## src/rtl/to_fp9_conv_pipe.sv

```systemverilog
// Converts packed FP4 (E2M1), FP8 (E4M3/E5M2) or FP16 input beats into
// packed 9-bit E5M3 lanes, with valid/ready handshakes on both sides.
// FP4 beats expand into two output beats.
// Pairs of FP16 beats merge into one output beat.
module to_fp9_conv_pipe #(
  parameter int unsigned BUS_W        = 32,
  parameter logic [4:0]  FP4_CODE     = 5'd1,
  parameter logic [4:0]  FP8_CODE     = 5'd2,
  parameter logic [4:0]  FP16_CODE    = 5'd4,
  parameter logic [2:0]  FP8E4M3_CODE = 3'd0,
  parameter logic [2:0]  FP8E5M2_CODE = 3'd1,
  localparam int unsigned LANES       = BUS_W / 8
) (
  input  logic                 clk,
  input  logic                 rst_n,
  input  logic [4:0]           type_ab,
  input  logic [2:0]           type_ab_sub,
  input  logic [BUS_W-1:0]     in,
  input  logic                 in_valid_i,
  output logic                 in_ready_o,
  output logic [LANES*9-1:0]   out,
  output logic                 out_valid_o,
  input  logic                 out_ready_i,
  output logic                 err_o
);

  localparam int unsigned OUT_W  = LANES * 9;
  localparam int unsigned HALF_W = (LANES / 2) * 9;

  typedef enum logic [1:0] {IDLE, FP4_HI, FP16_HALF} state_t;

  state_t             state, state_d;
  logic [OUT_W-1:0]   out_d, hi_buf, hi_d;
  logic [HALF_W-1:0]  half_buf, half_d;
  logic               valid_d, err_d;

  logic [OUT_W-1:0]   fp8_lanes, fp4_lo, fp4_hi;
  logic [HALF_W-1:0]  fp16_conv;

  logic accept, out_fire, is_fp4, is_fp8, is_fp16, sub_e4m3;

  // Field widening into {sign, exp[4:0], man[2:0]}
  function automatic logic [8:0] cvt_fp4(input logic [3:0] v);
    return {v[3], 3'b000, v[2:1], v[0], 2'b00};
  endfunction

  function automatic logic [8:0] cvt_e4m3(input logic [7:0] v);
    return {v[7], 1'b0, v[6:3], v[2:0]};
  endfunction

  function automatic logic [8:0] cvt_e5m2(input logic [7:0] v);
    return {v[7], v[6:2], v[1:0], 1'b0};
  endfunction

  // Takes sign, exponent and the top three mantissa bits; the rest is truncated
  function automatic logic [8:0] cvt_fp16(input logic [8:0] v);
    return v;
  endfunction

  assign sub_e4m3 = (type_ab_sub == FP8E4M3_CODE);
  assign is_fp4   = (type_ab == FP4_CODE);
  assign is_fp16  = (type_ab == FP16_CODE);
  assign is_fp8   = (type_ab == FP8_CODE) &&
                    (sub_e4m3 || (type_ab_sub == FP8E5M2_CODE));

  assign out_fire   = out_valid_o && out_ready_i;
  assign in_ready_o = (state != FP4_HI) && (!out_valid_o || out_ready_i);
  assign accept     = in_valid_i && in_ready_o;

  // Per-lane conversion of the current input beat for every supported format
  always_comb begin
    fp8_lanes = '0;
    fp4_lo    = '0;
    fp4_hi    = '0;
    fp16_conv = '0;
    for (int unsigned k = 0; k < LANES; k++) begin
      fp8_lanes[9*k +: 9] = sub_e4m3 ? cvt_e4m3(in[8*k +: 8]) : cvt_e5m2(in[8*k +: 8]);
      fp4_lo[9*k +: 9]    = cvt_fp4(in[4*k +: 4]);
      fp4_hi[9*k +: 9]    = cvt_fp4(in[4*(k+LANES) +: 4]);
    end
    for (int unsigned k = 0; k < LANES / 2; k++) begin
      fp16_conv[9*k +: 9] = cvt_fp16(in[16*k+7 +: 9]);
    end
  end

  // Next-state, output register and buffer updates
  always_comb begin
    state_d = state;
    out_d   = out;
    valid_d = out_valid_o;
    err_d   = 1'b0;
    hi_d    = hi_buf;
    half_d  = half_buf;
    if (out_fire) valid_d = 1'b0;
    if (state == FP4_HI) begin
      if (out_fire) begin
        out_d   = hi_buf;
        valid_d = 1'b1;
        hi_d    = '0;
        state_d = IDLE;
      end
    end else if (accept) begin
      if (is_fp16) begin
        if (state == FP16_HALF) begin
          out_d   = {fp16_conv, half_buf};
          valid_d = 1'b1;
          half_d  = '0;
          state_d = IDLE;
        end else begin
          half_d  = fp16_conv;
          state_d = FP16_HALF;
        end
      end else if (is_fp4 || is_fp8) begin
        // A non-FP16 beat orphans any buffered FP16 half, then runs as from IDLE
        if (state == FP16_HALF) begin
          err_d  = 1'b1;
          half_d = '0;
        end
        valid_d = 1'b1;
        if (is_fp4) begin
          out_d   = fp4_lo;
          hi_d    = fp4_hi;
          state_d = FP4_HI;
        end else begin
          out_d   = fp8_lanes;
          state_d = IDLE;
        end
      end else begin
        err_d = 1'b1;
      end
    end
  end

  // State, output and buffer registers with asynchronous clear
  always_ff @(posedge clk or negedge rst_n) begin
    if (!rst_n) begin
      state       <= IDLE;
      out         <= '0;
      out_valid_o <= 1'b0;
      err_o       <= 1'b0;
      hi_buf      <= '0;
      half_buf    <= '0;
    end else begin
      state       <= state_d;
      out         <= out_d;
      out_valid_o <= valid_d;
      err_o       <= err_d;
      hi_buf      <= hi_d;
      half_buf    <= half_d;
    end
  end

endmodule
```

## config.mk

```make
export PLATFORM = asap7
export DESIGN_NAME = to_fp9_conv_pipe
export DESIGN_NICKNAME = d
export VERILOG_FILES = /design/src/rtl/to_fp9_conv_pipe.sv
export SDC_FILE = /design/constraint.sdc
export NUM_CORES = 1
export LEC_CHECK = 0
export BUFFER_PORTS_ARGS = -buffer_cell BUFx2_ASAP7_75t_R
export CAP_MARGIN = 10
export CORE_MARGIN = 1
export CORE_UTILIZATION = 60
export CORNER = TC
export DETAILED_ROUTE_END_ITERATION = 16
export PLACE_DENSITY = 0.85
export SLEW_MARGIN = 30
export SYNTH_ARGS = -nofsm -noshare
export SYNTH_HDL_FRONTEND = slang
export SYNTH_SLANG_ARGS = --single-unit
```

## constraint.sdc

```tcl
# times in ps, capacitances in fF
create_clock -name clk -period 912 [get_ports clk]
set_clock_uncertainty 10 [all_clocks]
set_input_delay 91.2 -clock clk [delete_from_list [all_inputs] [get_ports clk]]
set_output_delay 91.2 -clock clk [all_outputs]
set_load 2 [all_outputs]
```

==> flow_metrics.py <==
metrics = {
    "run_status": {
        "status": "finished, final reports clean",
    },
    "clock_tree": {
        "ctsHtreeMaxLevel": 3,
        "clock_latency_ps": 65,
        "clockBufferDepth": 2,
        "clk_pin_slew_ps": 35,
        "ctsResizeCount": 0,
        "cts_tree": "built",
        "cts_buffers": 9,
        "cts.sinks": 74,
        "cts-hold-fix-buffers": 0,
        "cts_post_setup_buffers_inserted": 0,
        "clock-root-buffer": "BUFx2",
    },
    "logic_synthesis": {
        "ys.warnings.count": 1,
        "syn_avg_cell_area_um2": 0.144,
        "synth_top_area_cell": "DFFASRHQNx1",
        "synth.area.top_cells": "DFFASRHQNx1 (44%), AO22x1 (9.3%), INVx1 (5.7%)",
        "netlist.area_leader.share_pct": 44.2,
        "netlist_instances": 441,
        "syn-cell-area_um2": 63.4,
        "ys_seq_elements": 74,
        "ys_types": 36,
        "yosysSeqAreaShare_pct": 44.2,
    },
    "floorplan": {
        "die_w_um": 12.3,
        "chipHeight_um": 12.3,
        "pin_count": 83,
        "fp.coreArea_um2": 102,
        "rows": 37,
        "initial_core_util_pct": 62.2,
        "dieArea_um2": 151,
    },
    "layout": {
        "final_core_util_pct": 72.7,
        "layout_common_cells": "BUFx2 (92), INVx1 (82), DFFASRHQNx1 (74), TIEHIx1 (74), AO22x1 (45)",
        "nNetsFinal": 622,
        "drive_above_1_share_pct": 33.5,
        "stdcell_count": 653,
        "layout_commonest_cell": "BUFx2",
        "fill_cells": 543,
        "diodes": 0,
        "syn_to_final_growth_pct": 16.9,
    },
    "placed_design": {
        "pre_cts_slack_ps": 399,
        "dp_hpwl_mm": 1.05,
        "dp_cells": 637,
        "place_congestion": 0.579,
        "portBuffers": 82,
    },
    "timing": {
        "max_freq_ghz": 2.21,
        "relSlewSlack_pct": 33.7,
        "worst_pin_slew_ps": 212,
        "hold_violations": 0,
        "grt_setup_unrepaired": "no",
        "finalSetupViolations": 0,
        "finalHoldWorstSlack_ps": 25.5,
        "fin_crit_sh_pct": 49.5,
        "slew_viol_final": 0,
        "worst_slack_ps": 461,
        "post-route-min-period_ps": 451,
        "final.setup.tns_ps": 0,
    },
    "worst_setup_path": {
        "rr_endpoint": "out[25]",
        "worstPathMaxFanout": 37,
        "cp_data_arrival_time_ps": 486,
        "worstPathRequired_ps": 946,
        "cp_cell_sequence": "BUFx2 -> INVx1 -> OR5x1 -> OR3x2 -> NAND2x2 -> AO22x2",
        "reg2reg_depth": 5,
        "r2r-start": "state[0]",
        "cp-end-kind": "flip-flop",
        "r2r_setup_slack_ps": 491,
        "crit_path_top_delay_cell": "OR5x1",
        "cp_top_family": "simple AND/OR/NAND/NOR gates",
        "path_buf_inv": 2,
        "max_stage_delay_ps": 102,
        "worst-setup-path-type": "in2reg",
        "cp-start-kind": "primary input",
    },
    "detailed_routing": {
        "vias_per_cell": 7.70,
        "wl_m2_um": 456,
        "wl_per_cell_um": 2.27,
        "vias": 5031,
        "wl_m3_um": 696,
        "detail-route-antenna-nets": 0,
        "drc": 0,
        "wl_mm": 1.48,
        "wl_m4_um": 265,
        "first_iter_violations": 162,
        "dr.pass1.iters": 4,
    },
    "global_routing": {
        "gr-usage-all-layers_pct": 12.1,
        "first_global_vias": 4541,
        "grt_overflow": 0,
        "grt_pass1_wl_mm": 2.33,
        "grt_max_degree": 75,
    },
    "pwr": {
        "p_leak_uw": 0.0495,
        "ir_drop_mv": 1.93,
        "power.density_nw_per_um2": 4800,
    },
    "flow_run": {
        "maxCapViolations": 0,
    },
    "worst_hold_path": {
        "hp-class": "in2async",
    },
}
logic make-up after synthesis:
| logic type | Yosys count | share of synthesized area (%) |
|---|---|---|
| compound gates | 167 | 33.0 |
| buf+inv | 119 | 10.6 |
| simple gates | 79 | 11.8 |
| flops | 74 | 44.2 |
| xor+xnor | 1 | 0.253 |
| other cells | 1 | 0.0690 |
Yosys cell counts, drive strengths merged:
cell,n
OA31,3
INV,82
AOI221,1
NOR2,1
OA211,22
AOI211,1
NOR3,2
DFFASRHQN,74
AOI22,8
AND4,15
NAND2,4
AO22,58
OA21,11
OR5,2
XOR2,1
BUF,37
AO32,12
AND5,1
AO221,13
AOI21,6
AO31,1
OAI21,5
AND3,5
AND2,35
OAI22,2
TIEHI,1
AO21,24
OR4,2
OR3,12
registers in the layout, indices dropped and copies added, names as in the netlist:
| signal | cells |
|---|---|
| out_valid_o | 1 |
| out | 36 |
| err_o | 1 |
| hi_buf | 16 |
| state | 2 |
| half_buf | 18 |
per-stage QoR:
stage	instance area, µm²	power (µW)
floorplan	66.6	266
global placement	71.8	304
detailed placement	72.1	308
CTS	73.2	355
global route	74.1	368
finish	74.1	356
routing by layer:
layer | vias to the layer above | global-route usage, % | part of all wire, %
M6 | 2 | 0 | 0
M2 | 2655 | 28.4 | 31
M4 | 68 | 4.01 | 18
M5 | 4 | 4.59 | 4.1
M1 | 1778 | - | -
M7 | - | 0 | 0
M3 | 524 | 23.1 | 47
worst reg2reg max path, stage delays in order, from the launching register on:
cell         delay [ps]
DFFASRHQNx1          87
INVx1                30
AND2x2               49
OR3x2                77
NAND2x2              97
AO22x2               56
final cells by class:
cell class | count | area, µm² | area share [%]
sequential | 74 | 28.1 | 37.9
timing repair buffer | 90 | 7.38 | 9.96
clock buffer | 12 | 1.11 | 1.50
tie | 74 | 3.24 | 4.37
tap | 74 | 2.16 | 2.91
inverter | 82 | 3.59 | 4.84
multi-input combinational | 247 | 28.6 | 38.6
worst max path at each step:
stage | from | slack (ps) | end | cells past startpoint
after floorplan | type_ab_sub[2] | 556 | out[24] | 8
after global placement | type_ab[2] | 408 | out[32] | 6
after detailed placement | type_ab[2] | 399 | out[33] | 6
after CTS | type_ab[2] | 471 | out[5] | 6
after global routing | type_ab[2] | 446 | out[10] | 6
final | type_ab[2] | 461 | out[25] | 6
report_power, final:
group          total (µW)  internal, µW  leakage (µW)  switching (µW)
clock network        49.0          19.2       0.00123            29.8
logic                 155          74.0        0.0366            81.5
registers             152           135        0.0117            16.8
No activity file was read; power rests on OpenSTA's default activity.
